File: src/rtl/flag_register_if.sv
// flag_register_if: ALU-side flag inputs, operation strobes and F/F' outputs of the Z80 flag register.
interface flag_register_if;
    logic [15:0] notResult;
    logic        notCY4;
    logic        notCY8;
    logic        CY12;
    logic        CY16;
    logic        notIsResultLow0;
    logic        is8bitOverflow;
    logic        is16bitOverflow;
    logic        notIs8bitEvenParity;
    logic        DAA_Flag_H;
    logic        notDAACY8;
    logic        notLow0;
    logic        notLow7;
    logic [7:0]  notDin;
    logic        PA_FLAG_ARITH8;
    logic        PA_FLAG_LOGIC;
    logic        PA_FLAG_ROTA;
    logic        PA_FLAG_SHIFT;
    logic        PA_FLAG_ADD16;
    logic        PA_FLAG_ADC16_LOW;
    logic        PA_FLAG_ADC16_HIGH;
    logic        PA_FLAG_DAA;
    logic        PA_FLAG_SCF;
    logic        PA_FLAG_CCF;
    logic        PA_FLAG_LOAD;
    logic        PA_FLAG_EXAF;
    logic        PA_FLAG_SUB;
    logic        PA_FLAG_LEFT;
    logic [7:0]  notF;
    logic        Flag_C;
    logic [7:0]  notFshadow;
    logic        adcPending;

    modport master (
        output notResult, notCY4, notCY8, CY12, CY16, notIsResultLow0, is8bitOverflow,
               is16bitOverflow, notIs8bitEvenParity, DAA_Flag_H, notDAACY8, notLow0, notLow7,
               notDin, PA_FLAG_ARITH8, PA_FLAG_LOGIC, PA_FLAG_ROTA, PA_FLAG_SHIFT, PA_FLAG_ADD16,
               PA_FLAG_ADC16_LOW, PA_FLAG_ADC16_HIGH, PA_FLAG_DAA, PA_FLAG_SCF, PA_FLAG_CCF,
               PA_FLAG_LOAD, PA_FLAG_EXAF, PA_FLAG_SUB, PA_FLAG_LEFT,
        input  notF, Flag_C, notFshadow, adcPending
    );

    modport slave (
        input  notResult, notCY4, notCY8, CY12, CY16, notIsResultLow0, is8bitOverflow,
               is16bitOverflow, notIs8bitEvenParity, DAA_Flag_H, notDAACY8, notLow0, notLow7,
               notDin, PA_FLAG_ARITH8, PA_FLAG_LOGIC, PA_FLAG_ROTA, PA_FLAG_SHIFT, PA_FLAG_ADD16,
               PA_FLAG_ADC16_LOW, PA_FLAG_ADC16_HIGH, PA_FLAG_DAA, PA_FLAG_SCF, PA_FLAG_CCF,
               PA_FLAG_LOAD, PA_FLAG_EXAF, PA_FLAG_SUB, PA_FLAG_LEFT,
        output notF, Flag_C, notFshadow, adcPending
    );
endinterface

File: src/rtl/flag_register.sv
// flag_register: Z80 F register with two-pass ADC16/SBC16 flag sequencing.
// The F' shadow and EXAF swap exist only when FLAG_SHADOW_EN is defined.
module flag_register (
    input  logic            i_clock,
    input  logic            i_reset,
    flag_register_if.slave  bus
);
    typedef enum logic {IDLE, HIGH_PENDING} state_t;

    state_t      r_state, w_state_next;
    logic [7:0]  r_f, w_f_next;
    logic        r_zlow, w_zlow_next;
    logic [15:0] w_res;
    logic [7:0]  w_r, w_rh;
    logic        w_sub, w_z8, w_h8, w_c8, w_par, w_cshift;

    assign w_res    = ~bus.notResult;
    assign w_r      = w_res[7:0];
    assign w_rh     = w_res[15:8];
    assign w_sub    = bus.PA_FLAG_SUB;
    assign w_z8     = ~bus.notIsResultLow0;
    // Subtract: the ALU's raw carries are inverted borrows, so H/C flip polarity
    assign w_h8     = w_sub ? bus.notCY4 : ~bus.notCY4;
    assign w_c8     = w_sub ? bus.notCY8 : ~bus.notCY8;
    assign w_par    = ~bus.notIs8bitEvenParity;
    assign w_cshift = bus.PA_FLAG_LEFT ? ~bus.notLow7 : ~bus.notLow0;

`ifdef FLAG_SHADOW_EN
    logic [7:0] r_fs, w_fs_next;

    always_ff @(posedge i_clock)
        if (i_reset) r_fs <= 8'h00;
        else         r_fs <= w_fs_next;

    assign bus.notFshadow = ~r_fs;
`else
    assign bus.notFshadow = 8'hFF;
`endif

    always_comb begin
        w_f_next     = r_f;
        w_state_next = r_state;
        w_zlow_next  = r_zlow;
`ifdef FLAG_SHADOW_EN
        w_fs_next    = r_fs;
`endif
        if (bus.PA_FLAG_LOAD) begin
            w_f_next     = ~bus.notDin;
            w_state_next = IDLE;
        end else if (bus.PA_FLAG_EXAF) begin
`ifdef FLAG_SHADOW_EN
            w_f_next  = r_fs;
            w_fs_next = r_f;
`endif
            w_state_next = IDLE;
        end else if (bus.PA_FLAG_ADC16_HIGH && r_state == HIGH_PENDING) begin
            w_f_next     = {w_rh[7], r_zlow & (w_rh == 8'h00), w_rh[5], bus.CY12 ^ w_sub,
                            w_rh[3], bus.is16bitOverflow, w_sub, bus.CY16 ^ w_sub};
            w_state_next = IDLE;
        end else if (bus.PA_FLAG_ADC16_LOW) begin
            w_f_next     = {r_f[7:1], w_c8};
            w_zlow_next  = w_z8;
            w_state_next = HIGH_PENDING;
        end else if (bus.PA_FLAG_ARITH8)
            w_f_next = {w_r[7], w_z8, w_r[5], w_h8, w_r[3], bus.is8bitOverflow, w_sub, w_c8};
        else if (bus.PA_FLAG_LOGIC)
            w_f_next = {w_r[7], w_z8, w_r[5], 1'b1, w_r[3], w_par, 2'b00};
        else if (bus.PA_FLAG_ROTA)
            w_f_next = {r_f[7:6], w_r[5], 1'b0, w_r[3], r_f[2], 1'b0, w_cshift};
        else if (bus.PA_FLAG_SHIFT)
            w_f_next = {w_r[7], w_z8, w_r[5], 1'b0, w_r[3], w_par, 1'b0, w_cshift};
        else if (bus.PA_FLAG_ADD16)
            w_f_next = {r_f[7:6], w_res[13], bus.CY12 ^ w_sub, w_res[11], r_f[2], 1'b0, bus.CY16 ^ w_sub};
        else if (bus.PA_FLAG_DAA)
            w_f_next = {w_r[7], w_z8, w_r[5], bus.DAA_Flag_H, w_r[3], w_par, r_f[1], ~bus.notDAACY8};
        else if (bus.PA_FLAG_SCF)
            w_f_next = {r_f[7:5], 1'b0, r_f[3:2], 2'b01};
        else if (bus.PA_FLAG_CCF)
            w_f_next = {r_f[7:5], r_f[0], r_f[3:2], 1'b0, ~r_f[0]};
    end

    always_ff @(posedge i_clock) begin
        if (i_reset) begin
            r_state <= IDLE;
            r_f     <= 8'h00;
            r_zlow  <= 1'b0;
        end else begin
            r_state <= w_state_next;
            r_f     <= w_f_next;
            r_zlow  <= w_zlow_next;
        end
    end

    assign bus.notF       = ~r_f;
    assign bus.Flag_C     = r_f[0];
    assign bus.adcPending = (r_state == HIGH_PENDING);
endmodule

File: src/flat_wrapper.sv
// flat-port wrapper written by rule: the top's interface ports become plain ports
module flag_register_flat 
  (i_clock, i_reset, bus_notResult, bus_notCY4, bus_notCY8, bus_CY12, bus_CY16, bus_notIsResultLow0, bus_is8bitOverflow, bus_is16bitOverflow, bus_notIs8bitEvenParity, bus_DAA_Flag_H, bus_notDAACY8, bus_notLow0, bus_notLow7, bus_notDin, bus_PA_FLAG_ARITH8, bus_PA_FLAG_LOGIC, bus_PA_FLAG_ROTA, bus_PA_FLAG_SHIFT, bus_PA_FLAG_ADD16, bus_PA_FLAG_ADC16_LOW, bus_PA_FLAG_ADC16_HIGH, bus_PA_FLAG_DAA, bus_PA_FLAG_SCF, bus_PA_FLAG_CCF, bus_PA_FLAG_LOAD, bus_PA_FLAG_EXAF, bus_PA_FLAG_SUB, bus_PA_FLAG_LEFT, bus_notF, bus_Flag_C, bus_notFshadow, bus_adcPending);
  flag_register_if bus_i ();
  input  logic i_clock;
  input  logic i_reset;
  input wire logic [$bits(bus_i.notResult)-1:0] bus_notResult;
  input wire logic [$bits(bus_i.notCY4)-1:0] bus_notCY4;
  input wire logic [$bits(bus_i.notCY8)-1:0] bus_notCY8;
  input wire logic [$bits(bus_i.CY12)-1:0] bus_CY12;
  input wire logic [$bits(bus_i.CY16)-1:0] bus_CY16;
  input wire logic [$bits(bus_i.notIsResultLow0)-1:0] bus_notIsResultLow0;
  input wire logic [$bits(bus_i.is8bitOverflow)-1:0] bus_is8bitOverflow;
  input wire logic [$bits(bus_i.is16bitOverflow)-1:0] bus_is16bitOverflow;
  input wire logic [$bits(bus_i.notIs8bitEvenParity)-1:0] bus_notIs8bitEvenParity;
  input wire logic [$bits(bus_i.DAA_Flag_H)-1:0] bus_DAA_Flag_H;
  input wire logic [$bits(bus_i.notDAACY8)-1:0] bus_notDAACY8;
  input wire logic [$bits(bus_i.notLow0)-1:0] bus_notLow0;
  input wire logic [$bits(bus_i.notLow7)-1:0] bus_notLow7;
  input wire logic [$bits(bus_i.notDin)-1:0] bus_notDin;
  input wire logic [$bits(bus_i.PA_FLAG_ARITH8)-1:0] bus_PA_FLAG_ARITH8;
  input wire logic [$bits(bus_i.PA_FLAG_LOGIC)-1:0] bus_PA_FLAG_LOGIC;
  input wire logic [$bits(bus_i.PA_FLAG_ROTA)-1:0] bus_PA_FLAG_ROTA;
  input wire logic [$bits(bus_i.PA_FLAG_SHIFT)-1:0] bus_PA_FLAG_SHIFT;
  input wire logic [$bits(bus_i.PA_FLAG_ADD16)-1:0] bus_PA_FLAG_ADD16;
  input wire logic [$bits(bus_i.PA_FLAG_ADC16_LOW)-1:0] bus_PA_FLAG_ADC16_LOW;
  input wire logic [$bits(bus_i.PA_FLAG_ADC16_HIGH)-1:0] bus_PA_FLAG_ADC16_HIGH;
  input wire logic [$bits(bus_i.PA_FLAG_DAA)-1:0] bus_PA_FLAG_DAA;
  input wire logic [$bits(bus_i.PA_FLAG_SCF)-1:0] bus_PA_FLAG_SCF;
  input wire logic [$bits(bus_i.PA_FLAG_CCF)-1:0] bus_PA_FLAG_CCF;
  input wire logic [$bits(bus_i.PA_FLAG_LOAD)-1:0] bus_PA_FLAG_LOAD;
  input wire logic [$bits(bus_i.PA_FLAG_EXAF)-1:0] bus_PA_FLAG_EXAF;
  input wire logic [$bits(bus_i.PA_FLAG_SUB)-1:0] bus_PA_FLAG_SUB;
  input wire logic [$bits(bus_i.PA_FLAG_LEFT)-1:0] bus_PA_FLAG_LEFT;
  output wire logic [$bits(bus_i.notF)-1:0] bus_notF;
  output wire logic [$bits(bus_i.Flag_C)-1:0] bus_Flag_C;
  output wire logic [$bits(bus_i.notFshadow)-1:0] bus_notFshadow;
  output wire logic [$bits(bus_i.adcPending)-1:0] bus_adcPending;
  assign bus_i.notResult = bus_notResult;
  assign bus_i.notCY4 = bus_notCY4;
  assign bus_i.notCY8 = bus_notCY8;
  assign bus_i.CY12 = bus_CY12;
  assign bus_i.CY16 = bus_CY16;
  assign bus_i.notIsResultLow0 = bus_notIsResultLow0;
  assign bus_i.is8bitOverflow = bus_is8bitOverflow;
  assign bus_i.is16bitOverflow = bus_is16bitOverflow;
  assign bus_i.notIs8bitEvenParity = bus_notIs8bitEvenParity;
  assign bus_i.DAA_Flag_H = bus_DAA_Flag_H;
  assign bus_i.notDAACY8 = bus_notDAACY8;
  assign bus_i.notLow0 = bus_notLow0;
  assign bus_i.notLow7 = bus_notLow7;
  assign bus_i.notDin = bus_notDin;
  assign bus_i.PA_FLAG_ARITH8 = bus_PA_FLAG_ARITH8;
  assign bus_i.PA_FLAG_LOGIC = bus_PA_FLAG_LOGIC;
  assign bus_i.PA_FLAG_ROTA = bus_PA_FLAG_ROTA;
  assign bus_i.PA_FLAG_SHIFT = bus_PA_FLAG_SHIFT;
  assign bus_i.PA_FLAG_ADD16 = bus_PA_FLAG_ADD16;
  assign bus_i.PA_FLAG_ADC16_LOW = bus_PA_FLAG_ADC16_LOW;
  assign bus_i.PA_FLAG_ADC16_HIGH = bus_PA_FLAG_ADC16_HIGH;
  assign bus_i.PA_FLAG_DAA = bus_PA_FLAG_DAA;
  assign bus_i.PA_FLAG_SCF = bus_PA_FLAG_SCF;
  assign bus_i.PA_FLAG_CCF = bus_PA_FLAG_CCF;
  assign bus_i.PA_FLAG_LOAD = bus_PA_FLAG_LOAD;
  assign bus_i.PA_FLAG_EXAF = bus_PA_FLAG_EXAF;
  assign bus_i.PA_FLAG_SUB = bus_PA_FLAG_SUB;
  assign bus_i.PA_FLAG_LEFT = bus_PA_FLAG_LEFT;
  assign bus_notF = bus_i.notF;
  assign bus_Flag_C = bus_i.Flag_C;
  assign bus_notFshadow = bus_i.notFshadow;
  assign bus_adcPending = bus_i.adcPending;
  flag_register u_core (.i_clock(i_clock), .i_reset(i_reset), .bus(bus_i));
endmodule
File: config.mk
export PLATFORM = ihp-sg13g2
export DESIGN_NAME = flag_register_flat
export DESIGN_NICKNAME = d
export VERILOG_FILES = /design/src/rtl/flag_register_if.sv /design/src/rtl/flag_register.sv /design/src/flat_wrapper.sv
export SDC_FILE = /design/constraint.sdc
export NUM_CORES = 1
export LEC_CHECK = 0
export ABC_CLOCK_PERIOD_IN_PS = 2000
export BUFFER_PORTS_ARGS = -buffer_cell sg13g2_buf_2
export CORE_AREA = 30 30 93 96
export CTS_CLUSTER_SIZE = 6
export DETAILED_ROUTE_END_ITERATION = 12
export DIE_AREA = 0 0 123 126
export PLACE_DENSITY = 0.85
export SLEW_MARGIN = 20
export SYNTH_ARGS = -nofsm -noshare
export SYNTH_HDL_FRONTEND = slang
export SYNTH_SLANG_ARGS = --single-unit
File: constraint.sdc
create_clock -name i_clock -period 2 [get_ports i_clock]
set_clock_uncertainty 0.15 [all_clocks]
set_input_delay 0.1 -clock i_clock [delete_from_list [all_inputs] [get_ports i_clock]]
set_output_delay 0.1 -clock i_clock [all_outputs]
set_load 0.02 [all_outputs]
# Word level (Yosys, flattened, before mapping)
# Index checks and enable logic that the tools add are counted.
# Widths: inputs -> output; s select.
# op_classes
n_bitwise	17
n_mux	15
reduce_logical	14
n_eq_ne	5
# ops
operator	n
$mux 8	11
$not 16->16	1
$not 8->8	2
$not 1->1	11
$reduce_bool 11->1	1
$reduce_bool 10->1	1
$reduce_bool 9->1	1
$logic_not 8->1	1
$ne 8x6->1 const B	1
$reduce_and 4->1	2
$reduce_bool 8->1	1
$ne 6x4->1 const B	1
$reduce_and 3->1	2
$reduce_bool 6->1	1
$mux 5	1
$ne 5x3->1 const B	1
$reduce_and 5->1	1
$reduce_or 4->1	1
$mux 1	3
$ne 3x1->1 const B	1
$ne 2x2->1 const B	1
$reduce_and 2->1	1
$xor 1x1->1	2
$and 1x1->1	1
$logic_and 1x1->1	1
# totals
word_cells	58
output_inout_bits	18
regBits	10
in_bits	52

# Logic depth before layout (Yosys ltp)
# Gate-level depths: netlist of the first run.
# logic_depth
word_depth	13
mapped_depth	6

# Worst setup path before layout of the first run
# Ideal clock, no wire load.
# synth_timing
path_kind	flip-flop to flip-flop
from	register u_core.r_state, in the netlist u_core.bus.adcPending
to	register u_core.r_f[3]
setup_ns	0.121
t_arrival_ns	0.869
path_stages_with_launch	6
path_slack_ns	0.860
cell_sequence	dfrbpq_1 nand2_2 a21oi_1 o21ai_1 or4_1 a21oi_2
# synth_between
elab_chain_len	4
elab_cells_between_ends	7
cone_classes	1 x eq/ne; 3 x mux; 3 x reduce/logical
# synth_rtl
element	line_no	rtl
from (decl)	flag_register.sv:10	state_t r_state, w_state_next;
from (signal assigned)	flag_register.sv:88	r_state <= w_state_next;
$logic_and 1x1->1 (*)	flag_register.sv:56	end else if (bus.PA_FLAG_ADC16_HIGH && r_state == HIGH_PENDING) begin
$mux 8	flag_register.sv:56	
$mux 8	flag_register.sv:50	end else if (bus.PA_FLAG_EXAF) begin
$mux 8	flag_register.sv:47	if (bus.PA_FLAG_LOAD) begin
to (signal assigned)	flag_register.sv:89	r_f <= w_f_next;
to (decl)	flag_register.sv:11	logic [7:0] r_f, w_f_next;
# Every way passes the cells marked *; elsewhere a longest branch is shown, timed or not. The select of a mux whose other input is x is not followed.
# A chain may end at the register's enable or synchronous reset.

# Worst setup path in the final report of the first run
# layout_timing
from	input port bus_PA_FLAG_EXAF
to	register u_core.r_zlow
# layout_between
elab_chain_len	2
# layout_rtl
element	line_no	rtl
from (decl)	flat_wrapper.sv:32	input wire logic [$bits(bus_i.PA_FLAG_EXAF)-1:0] bus_PA_FLAG_EXAF;
$not 1->1 (no line)	--	
$reduce_and 4->1 (no line)	--	
to (signal assigned)	flag_register.sv:90	r_zlow <= w_zlow_next;
to (decl)	flag_register.sv:12	logic r_zlow, w_zlow_next;
# No other way between the ends.

==> metrics.md, run 1 <==
| Metric | Value |
|---|---|
| Initial antenna violation count | 0 |
| Leakage Power | 101 nW |
| Fin. max-slew vios | 0 |
| Ys flop type | dfrbpq_1 |
| Final Hold Viols | 0 |
| Unique masters post-synth | 33 |
| DRT Pass-1 Iters | 4 |
| Via density | 5.47 |
| First-pass GRT wire length | 8280 um |
| Synth Area per Inst | 12.3 sq um |
| Cell family with most CP delay | buffers and inverters |
| CP max FO | 6 |
| P&R area growth vs syn | 32.7% |
| Worst Path Required | 1.89 ns |
| Via count | 1231 |
| Clock period minus worst slack | 1.38 ns |
| #FFs+latches synth | 10 |
| Synth top area share | 0.260 |
| Clock Tree Buf Depth | 2 |
| HPWL Detailed | 4950 um |
| Sequential area share after synthesis | 0.260 |
| RSZ-0062 raised after global routing | false |
| Layout Nets | 279 |
| Period utilization | 0.690 |
| Most common library cells after synthesis | inv_1 (19), o21ai_1 (18), a21oi_1 (16) |
| WS Path Type | in -> reg |
| Peak VDD IR | 0.000658 V |
| Vias in the first global route | 1206 |
| Synth area leaders | dfrbpq_1 (26%), o21ai_1 (8.7%), a21oi_1 (7.7%), inv_1 (5.5%), a221oi_1 (5.4%) |
| Crit path capture type | register |
| Tapcells | 0 |
| Num CTS Buffers | 3 |
| Global-route usage over all layers | 0.0490 |
| Most frequent CP cell | dlygate4sd3_1 |
| Setup TNS | 0 ns |
| CTS tree | done |
| Root buffer cell | buf_2 |
| Ys Warns | 1 |
| Setup crit start kind | input port |
| Reg clk slew, reported paths | 0.06 ns |
| Design Power | 497 uW |
| Grt ovf | 0 |
| Max_slew headroom | 0.919 |
| Core area | 4010 sq um |
| # diodes | 0 |
| Die Y | 126 um |
| Max-fanout violation count | 0 |
| Synth area leader | dfrbpq_1 |
| Largest net degree at the start of global routing | 9 |
| Die X | 123 um |
| DR WL/cell | 25.2 um |
| Clock Latency Late Sink | 0.16 ns |
| CP Buf/Inv Count | 4 |
| Final setup fails | 0 |
| Residual DRC | 0 |
| Status | finished, final reports clean |
| Tightest Hold Check Type | in -> reg |
| Initial DRC count | 112 |
| Max incr delay on CP | 0.38 ns |
| CTS Sinks | 10 |
| Crit-path cells | dlygate4sd3_1 -> buf_2 -> inv_1 -> and3_1 -> nor2_1 -> nor3_1 -> dlygate4sd3_1 |
| P per Cell Area | 199 nW/um^2 |
| WP data arrival | 1.28 ns |
| Fmax | 724 MHz |
| Gpl congestion | 0.576 |
| Starting density of the core | 0.469 |
| Routed Antenna Nets | 0 |
| Most common cell in the netlist | inv_1 |
| Final WL | 5670 um |
| Share of cells above drive strength 1 | 0.289 |
| Max cap viols | 0 |
| Crit-path slowest cell | dlygate4sd3_1 |
| Port bufs | 56 |
| Fill cells | 251 |
| Post-CTS Setup Inserts | 0 |
| H-tree Lvls | 1 |
| Die Area | 15500 sq um |
| Standard-cell row count | 17 |
| Synthesized cell area | 1880 sq um |
| Slew @ Worst Pin | 0.204 ns |
| Cells after synthesis | 153 |
| Io pins | 70 |
worst register-to-register path, delay by kind of cell (launching register included):
kind / cells / stage delay [ns]
AO/OA/AOI/OAI: 3 / 0.34
AND/OR/NAND/NOR: 1 / 0.18
flip-flops: 1 / 0.26
buffers and inverters: 2 / 0.27
per-layer routing:
metal,up-vias,routed length [um],track usage
Metal1,670,-,-
Metal4,4,183,0
Metal3,36,2350,0.0734
Metal5,-,9,0
Metal2,521,3120,0.130
sequential cells by signal (all words and copies together), names as in the netlist:
signal                 flops
u_core.r_f                 8
u_core.bus.adcPending      1
u_core.r_zlow              1
cell type report:
type	instances	area (sq um)	area share
clock buffer	3	27.2	0.0109
inverter	19	103	0.0414
multi-input combinational	110	1140	0.459
sequential	10	490	0.196
tie	18	131	0.0523
timing repair buffer	65	601	0.241
power breakdown:
group	switching (mW)	total, mW	internal, mW
registers	0.00489	0.290	0.285
clock network	0.0383	0.0682	0.0298
logic	0.0767	0.139	0.0621
total	0.120	0.497	0.377
path summary, 6_finish.rpt:
kind | from | to | slack [ns] | cells after the start
min reg2reg | u_core.r_f[6]$_SDFFE_PP0P_ | u_core.r_f[6]$_SDFFE_PP0P_ | 0.15 | 2
max reg2reg | u_core.bus.adcPending$_SDFFE_PP0P_ | u_core.r_f[2]$_SDFFE_PP0P_ | 0.68 | 6
min | bus_notDin[6] | u_core.r_f[6]$_SDFFE_PP0P_ | 0.02 | 4
max | bus_PA_FLAG_EXAF | u_core.r_zlow$_SDFFE_PP0P_ | 0.62 | 7
cells in the final DEF, fill, tap and decap left out:
master	n
a21o_1	3
a21oi_1	16
a21oi_2	2
a221oi_1	7
a22oi_1	2
and2_1	5
and3_1	1
and4_1	2
buf_1	6
buf_2	59
dfrbpq_1	10
dlygate4sd3_1	3
inv_1	19
mux2_1	2
nand2_1	9
nand2_2	1
nand2b_1	3
nand3_1	2
nand4_1	6
nor2_1	11
nor2b_1	1
nor3_1	4
nor4_1	3
nor4_2	2
o21ai_1	18
or2_1	1
or2_2	1
or3_1	1
or4_1	3
tiehi	18
xnor2_1	2
xor2_1	2
kinds of logic after synthesis:
group                  after synthesis  share of synthesized area
AND/OR/NAND/NOR                     56                      0.293
AO/OA/AOI/OAI                       48                      0.265
buffers and inverters               32                      0.127
flip-flops                          10                      0.260
XOR/XNOR                             4                     0.0309
multiplexers                         2                     0.0193
other                                1                    0.00386
repair_timing:
action	in CTS	in global routing
setup endpoints to repair	0	0
hold endpoints to repair	2	0
gates resized for setup	0	0
hold buffers	3	0
through the flow:
stage | hold WS, ns | util | worst slack, ns | instance area [sq um] | cells
after detailed placement | 0.118 | 0.604 | 0.721 | 2420 | 219
after floorplan | 0.0114 | - | 0.860 | 2000 | 170
after CTS | 0.00874 | 0.623 | 0.625 | 2500 | 225
final | 0.0153 | 0.623 | 0.619 | 2500 | 225
after global routing | 0.0156 | 0.623 | 0.579 | 2500 | 225
after global placement | 0.119 | 0.604 | 0.740 | 2420 | 219
No activity file was read; power rests on OpenSTA's default activity.
==> inputs of run 2 (changes only) <==
ABC_CLOCK_PERIOD_IN_PS = 1400   (was 2000)
CORE_AREA = unset   (was 30 30 93 96)
CORE_MARGIN = 30   (was unset)
CORE_UTILIZATION = 46   (was unset)
DIE_AREA = unset   (was 0 0 123 126)
PLACE_DENSITY = 0.81   (was 0.85)
clock period = 1.4 ns   (was 2 ns; I/O delays follow)
==> run 2 against run 1 <==
Net effect: via count is 8.0% higher; sequential power is 43% higher; non-clock buffer count is 6 higher; routed wire length is 10% higher; die area is 0.86% lower; combinational power is 53% higher; clock-buffer cell count stayed put; first-iteration DRC count is 13% higher; setup slack worse by 0.48 ns; clock power is 60% higher; design area is 3.6% higher.
==> metrics.md, run 2 (synthesis results as in run 1) <==
| Metric | Value |
|---|---|
| Status | finished, final reports clean |
| Core area | 3830 sq um (-4.4%) |
| Residual DRC | 0 (unchanged) |
| Tightest Hold Check Type | in -> reg |
| Clock period minus worst slack | 1.26 ns |
| Period utilization | 0.898 |
| Port bufs | 56 (unchanged) |
| DRT Pass-1 Iters | 4 (unchanged) |
| Number of flip-flops in the largest register | 8 (unchanged) |
| Share of cells above drive strength 1 | 0.281 (-0.00750) |
| P&R area growth vs syn | 37.4% |
| Reg clk slew, reported paths | 0.07 ns (about the same) |
| First-pass GRT wire length | 9220 um (+11%) |
| P per Cell Area | 284 nW/um^2 (+43%) |
| Post-CTS Setup Inserts | 0 (unchanged) |
| H-tree Lvls | 1 (unchanged) |
| Max incr delay on CP | 0.26 ns (-0.12 ns) |
| Fmax | 795 MHz |
| Clock Tree Buf Depth | 2 (unchanged) |
| Int Pwr | 546 uW (+45%) |
| Most frequent cells in the layout | buf_2 (59), inv_1 (19), o21ai_1 (18), tiehi (18), a21oi_1 (16) |
| Initial antenna violation count | 0 (unchanged) |
| Vias in the first global route | 1331 (+10%) |
| RSZ-0062 raised after global routing | false |
| Largest Register | u_core.r_f |
| Tapcells | 0 (unchanged) |
| Peak VDD IR | 0.00326 V (+400%) |
| Layout Nets | 285 (+2.2%) |
| Final setup fails | 0 (unchanged) |
| Combinational share of power | 0.289 (+0.010) |
| Crit path capture type | register |
| Clock Latency Late Sink | 0.16 ns (about the same) |
| Sw power | 189 uW (+58%) |
| WHS | 0.0234 ns (+0.00807 ns) |
| Clock power frac | 0.148 (+0.011) |
| Slew @ Worst Pin | 0.225 ns (+0.0216 ns) |
| Final WS setup | 0.143 ns (-0.476 ns) |
| Finished Layout Cells | 231 (+2.7%) |
| Max cap viols | 0 (unchanged) |
| Max-fanout violation count | 0 (unchanged) |
| Switch share | 0.258 (+0.0163) |
| HPWL Detailed | 5340 um (+8.0%) |
| Final Hold Viols | 0 (unchanged) |
| Max_slew headroom | 0.910 (-0.00860) |
| WP data arrival | 1.16 ns (-0.12 ns) |
| Dpl cell area | 2430 sq um (+0.30%) |
| Global-route usage over all layers | 0.0541 (+0.00510) |
| Final WL | 6250 um (+10%) |
| Initial DRC count | 126 (+13%) |
| Root buffer cell | buf_2 |
| Crit-path slowest cell | dfrbpq_1 |
| Commonest non-fill, non-tap cell in the layout | buf_2 |
| Crit-path cells | nand2_2 -> a21oi_1 -> o21ai_1 -> or4_1 -> a21oi_2 |
| Final Instance Area | 2590 sq um (+3.6%) |
| Io pins | 70 (unchanged) |
| Die Y | 124 um (-1.6%) |
| Leakage Power | 89.3 nW (-11%) |
| Fin. max-slew vios | 0 (unchanged) |
| Utilization after layout | 0.675 (+0.0521) |
| Pre-CTS WS | 0.152 ns (-0.569 ns) |
| Die Area | 15400 sq um (-0.86%) |
| # diodes | 0 (unchanged) |
| Via density | 5.76 (+5.2%) |
| Setup crit start kind | register |
| WS Path Type | reg -> reg |
| Via count | 1330 (+8.0%) |
| Design Power | 735 uW (+48%) |
| CTS Sinks | 10 (unchanged) |
| Setup TNS | 0 ns (unchanged) |
| Placed insts | 220 (+0.46%) |
| CP Buf/Inv Count | 0 (-4) |
| Starting density of the core | 0.491 (+0.0218) |
| Worst Path Required | 1.30 ns (-0.59 ns) |
| DR WL/cell | 27.1 um (+7.4%) |
| Num CTS Buffers | 3 (unchanged) |
| Cell family with most CP delay | simple AND/OR/NAND/NOR gates |
| Routed Antenna Nets | 0 (unchanged) |
| CTS tree | done |
| Gpl congestion | 0.562 (-2.5%) |
| CP max FO | 8 (+2) |
| Largest net degree at the start of global routing | 9 (unchanged) |
| Standard-cell row count | 16 (-1) |
| Die X | 124 um (+0.78%) |
| Grt ovf | 0 (unchanged) |
| Flop pwr share | 0.562 (-0.022) |
run 2: final timing paths:
check	startpoint	to	slack (ns)	cells after the start
worst max-delay path	u_core.bus.adcPending$_SDFFE_PP0P_	u_core.r_f[5]$_SDFFE_PP0P_	0.14	5
worst max register to register	u_core.bus.adcPending$_SDFFE_PP0P_	u_core.r_f[5]$_SDFFE_PP0P_	0.14	5
worst min register to register	u_core.r_f[2]$_SDFFE_PP0P_	u_core.r_f[2]$_SDFFE_PP0P_	0.15	2
worst min-delay path	bus_notResult[7]	u_core.r_f[7]$_SDFFE_PP0P_	0.02	4
run 2: worst reg2reg max path: stages, from the launching register on:
cell and delay (ns):
dfrbpq_1 0.26, nand2_2 0.16, a21oi_1 0.11, o21ai_1 0.14
or4_1 0.25, a21oi_2 0.07
run 2: cell type report:
cell class / count / area, sq um
clock buffers: 3 / 27.2
multi-input cells: 110 / 1140
repair buffers: 71 / 689
flip-flops and latches: 10 / 490
inverters: 19 / 103
tie cells: 18 / 131
fillers: 215 / 1250
run 2: layer usage:
| layer | track usage | part of all wire | routed length, um | up-vias |
|---|---|---|---|---|
| Metal1 | - | - | - | 682 |
| Metal2 | 0.137 | 0.53 | 3320 | 593 |
| Metal3 | 0.0851 | 0.43 | 2670 | 55 |
| Metal4 | 0 | 0.041 | 258 | 0 |
| Metal5 | 0 | 0 | 0 | - |
run 2: timing repair:
| action | CTS | global route |
|---|---|---|
| resized for setup | 0 | 0 |
| hold endpoints to repair | 8 | 0 |
| hold buffers | 8 | 0 |
| setup endpoints to repair | 0 | 0 |
run 2: power by group through the flow:
stage / combinational, mW / sequential (mW) / clock (mW)
6_report: 0.213 / 0.414 / 0.109
5_1_grt: 0.233 / 0.414 / 0.124
4_1_cts: 0.209 / 0.413 / 0.114
3_5_place_dp: 0.195 / 0.420 / 0
3_3_place_gp: 0.188 / 0.420 / 0
2_1_floorplan: 0.111 / 0.420 / 0
==> inputs of run 3 (changes only) <==
CELL_PAD_IN_SITES_DETAIL_PLACEMENT = 1   (was unset)
CELL_PAD_IN_SITES_GLOBAL_PLACEMENT = 1   (was unset)
CORE_ASPECT_RATIO = 0.8   (was unset)
CORE_UTILIZATION = 32   (was 46)
PLACE_DENSITY = unset   (was 0.81)
PLACE_DENSITY_LB_ADDON = 0.1   (was unset)
==> run 3 against run 2 <==
Net effect: setup slack worse by 0.0039 ns; routed wire length is 10% higher; first-iteration DRC count is 66% lower; final cell count stayed put; via count is 4.5% lower; clock power is 39% higher; largest power group unchanged.
==> metrics.md, run 3 (synthesis results as in run 1) <==
| Metric | Value |
|---|---|
| Status | finished, final reports clean |
| Clock Latency Late Sink | 0.17 ns (about the same) |
| Number of flip-flops in the largest register | 8 (unchanged) |
| HPWL Detailed | 6100 um (+14%) |
| Worst R2R Start | u_core.bus.adcPending$_SDFFE_PP0P_ |
| Placed insts | 221 (+0.45%) |
| WS Path Type | reg -> reg |
| First-pass GRT wire length | 10200 um (+11%) |
| Vias in the first global route | 1423 (+6.9%) |
| Final setup fails | 0 (unchanged) |
| CP max FO | 8 (unchanged) |
| Post-CTS Setup Inserts | 0 (unchanged) |
| Most frequent cells in the layout | buf_2 (57), inv_1 (19), o21ai_1 (18), tiehi (18), a21oi_1 (16) |
| P per Cell Area | 300 nW/um^2 (+5.5%) |
| Fmax | 793 MHz (-0.31%) |
| Standard-cell row count | 18 (+2) |
| Tapcells | 0 (unchanged) |
| Final Hold Viols | 0 (unchanged) |
| Max cap viols | 0 (unchanged) |
| Setup TNS | 0 ns (unchanged) |
| # diodes | 0 (unchanged) |
| RSZ-0062 raised after global routing | false |
| Period utilization | 0.901 (+0.00278) |
| Max Used Layer | Metal4 |
| Clock Tree Buf Depth | 2 (unchanged) |
| CP Capture Point | u_core.r_f[6]$_SDFFE_PP0P_ |
| Final WL | 6890 um (+10%) |
| Core area | 5810 sq um (+52%) |
| DRT Pass-1 Iters | 4 (unchanged) |
| DR WL/cell | 29.8 um (+10%) |
| Metal2 Wirelength | 4070 um (+23%) |
| Die X | 146 um (+18%) |
| Worst Setup SP | u_core.bus.adcPending$_SDFFE_PP0P_ |
| Routed Antenna Nets | 0 (unchanged) |
| Share of cells above drive strength 1 | 0.290 (+0.00866) |
| CTS Sinks | 10 (unchanged) |
| Global-route usage over all layers | 0.0496 (-0.00444) |
| Via count | 1270 (-4.5%) |
| R2R setup slack | 0.14 ns (about the same) |
| Dpl cell area | 2440 sq um (+0.37%) |
| Fin. max-slew vios | 0 (unchanged) |
| Setup crit start kind | register |
| Largest Register | u_core.r_f |
| Worst r2r dst | u_core.r_f[6]$_SDFFE_PP0P_ |
| Tightest Hold Check Type | in -> reg |
| WL Metal3 | 2800 um (+4.9%) |
| Worst Path Required | 1.29 ns (about the same) |
| Clock period minus worst slack | 1.26 ns (+0.00389 ns) |
| Max-fanout violation count | 0 (unchanged) |
| Num CTS Buffers | 3 (unchanged) |
| Layout Nets | 285 (unchanged) |
| Slew @ Worst Pin | 0.194 ns (-0.0317 ns) |
| Peak VDD IR | 0.00264 V (-19%) |
| Gpl congestion | 0.532 (-5.4%) |
| H-tree Lvls | 1 (unchanged) |
| Starting density of the core | 0.324 (-0.167) |
| Root buffer cell | buf_4 |
| Grt ovf | 0 (unchanged) |
| Crit path capture type | register |
| Final Instance Area | 2600 sq um (+0.42%) |
| Initial DRC count | 43 (-66%) |
| Die Area | 18700 sq um (+22%) |
| CTS tree | done |
| Pre-CTS WS | 0.101 ns (-0.0511 ns) |
| Largest net degree at the start of global routing | 9 (unchanged) |
| Commonest non-fill, non-tap cell in the layout | buf_2 |
| Reg clk slew, reported paths | 0.05 ns (-0.02 ns) |
| Residual DRC | 0 (unchanged) |
| Initial antenna violation count | 0 (unchanged) |
| Final WS setup | 0.139 ns (-0.00389 ns) |
| Reg2Reg Depth | 6 (+1) |
| WP data arrival | 1.15 ns (about the same) |
| Die Y | 129 um (+3.7%) |
| WHS | 0.0124 ns (-0.0111 ns) |
| Io pins | 70 (unchanged) |
| Port bufs | 56 (unchanged) |
| Via density | 5.50 (-4.5%) |
| Max_slew headroom | 0.923 (+0.0126) |
| Finished Layout Cells | 231 (unchanged) |
| P&R area growth vs syn | 38.0% |
| Leakage Power | 191 nW (+110%) |
| Metal4 Wirelength | 18 um (-93%) |
| Fill cells | 453 (+110%) |
run 3: cell types whose count changed in the layout (fill, tap and decap cells not counted):
cell and change:
buf_4 +3, and2_2 +1, buf_2 -2, and2_1 -1, dlygate4sd3_1 -1
run 3: power by group:
group / switching, mW / internal [mW] / total (mW)
sequential: 0.00757 / 0.408 / 0.416
clock: 0.0715 / 0.0789 / 0.151
combinational: 0.117 / 0.0953 / 0.212
total: 0.196 / 0.583 / 0.779
run 3: timing repair:
action / in CTS / in global routing
hold endpoints to repair: 9 / 0
hold buffers: 7 / 0
endpoints found under the setup margin: 0 / 2
gates resized for setup: 0 / 1
run 3: per-layer routing:
| metal | vias up | track usage |
|---|---|---|
| Metal5 | - | 0 |
| Metal4 | 0 | 0 |
| Metal3 | 4 | 0.0739 |
| Metal2 | 584 | 0.132 |
| Metal1 | 682 | - |
run 3: area by class of cell:
class	instances	area, sq um	area share
tie cells	18	131	0.0503
inverters	19	103	0.0398
multi-input cells	110	1150	0.442
flip-flops and latches	10	490	0.189
repair buffers	71	682	0.263
clock buffers	3	43.5	0.0168
run 3: per-stage QoR:
step	total power [mW]	util
2_1_floorplan	0.532	-
3_3_place_gp	0.614	0.419
3_5_place_dp	0.621	0.419
4_1_cts	0.786	0.446
5_1_grt	0.824	0.447
6_report	0.779	0.447
run 3: worst max-delay path, cell delays in order, from the launching register on:
cell	delay, ns
dfrbpq_1	0.25
and2_2	0.20
buf_2	0.13
a21oi_1	0.12
inv_1	0.10
o21ai_1	0.08
o21ai_1	0.11
run 3: worst min path at each step:
stage / start / endpoint / cells after the start
2_1_floorplan: bus_PA_FLAG_EXAF / u_core.bus.adcPending$_SDFFE_PP0P_ / 1
3_3_place_gp: i_reset / u_core.r_f[3]$_SDFFE_PP0P_ / 2
3_5_place_dp: i_reset / u_core.r_f[5]$_SDFFE_PP0P_ / 2
4_1_cts: bus_notResult[7] / u_core.r_f[7]$_SDFFE_PP0P_ / 4
5_1_grt: bus_notResult[7] / u_core.r_f[7]$_SDFFE_PP0P_ / 4
6_report: bus_notResult[7] / u_core.r_f[7]$_SDFFE_PP0P_ / 4
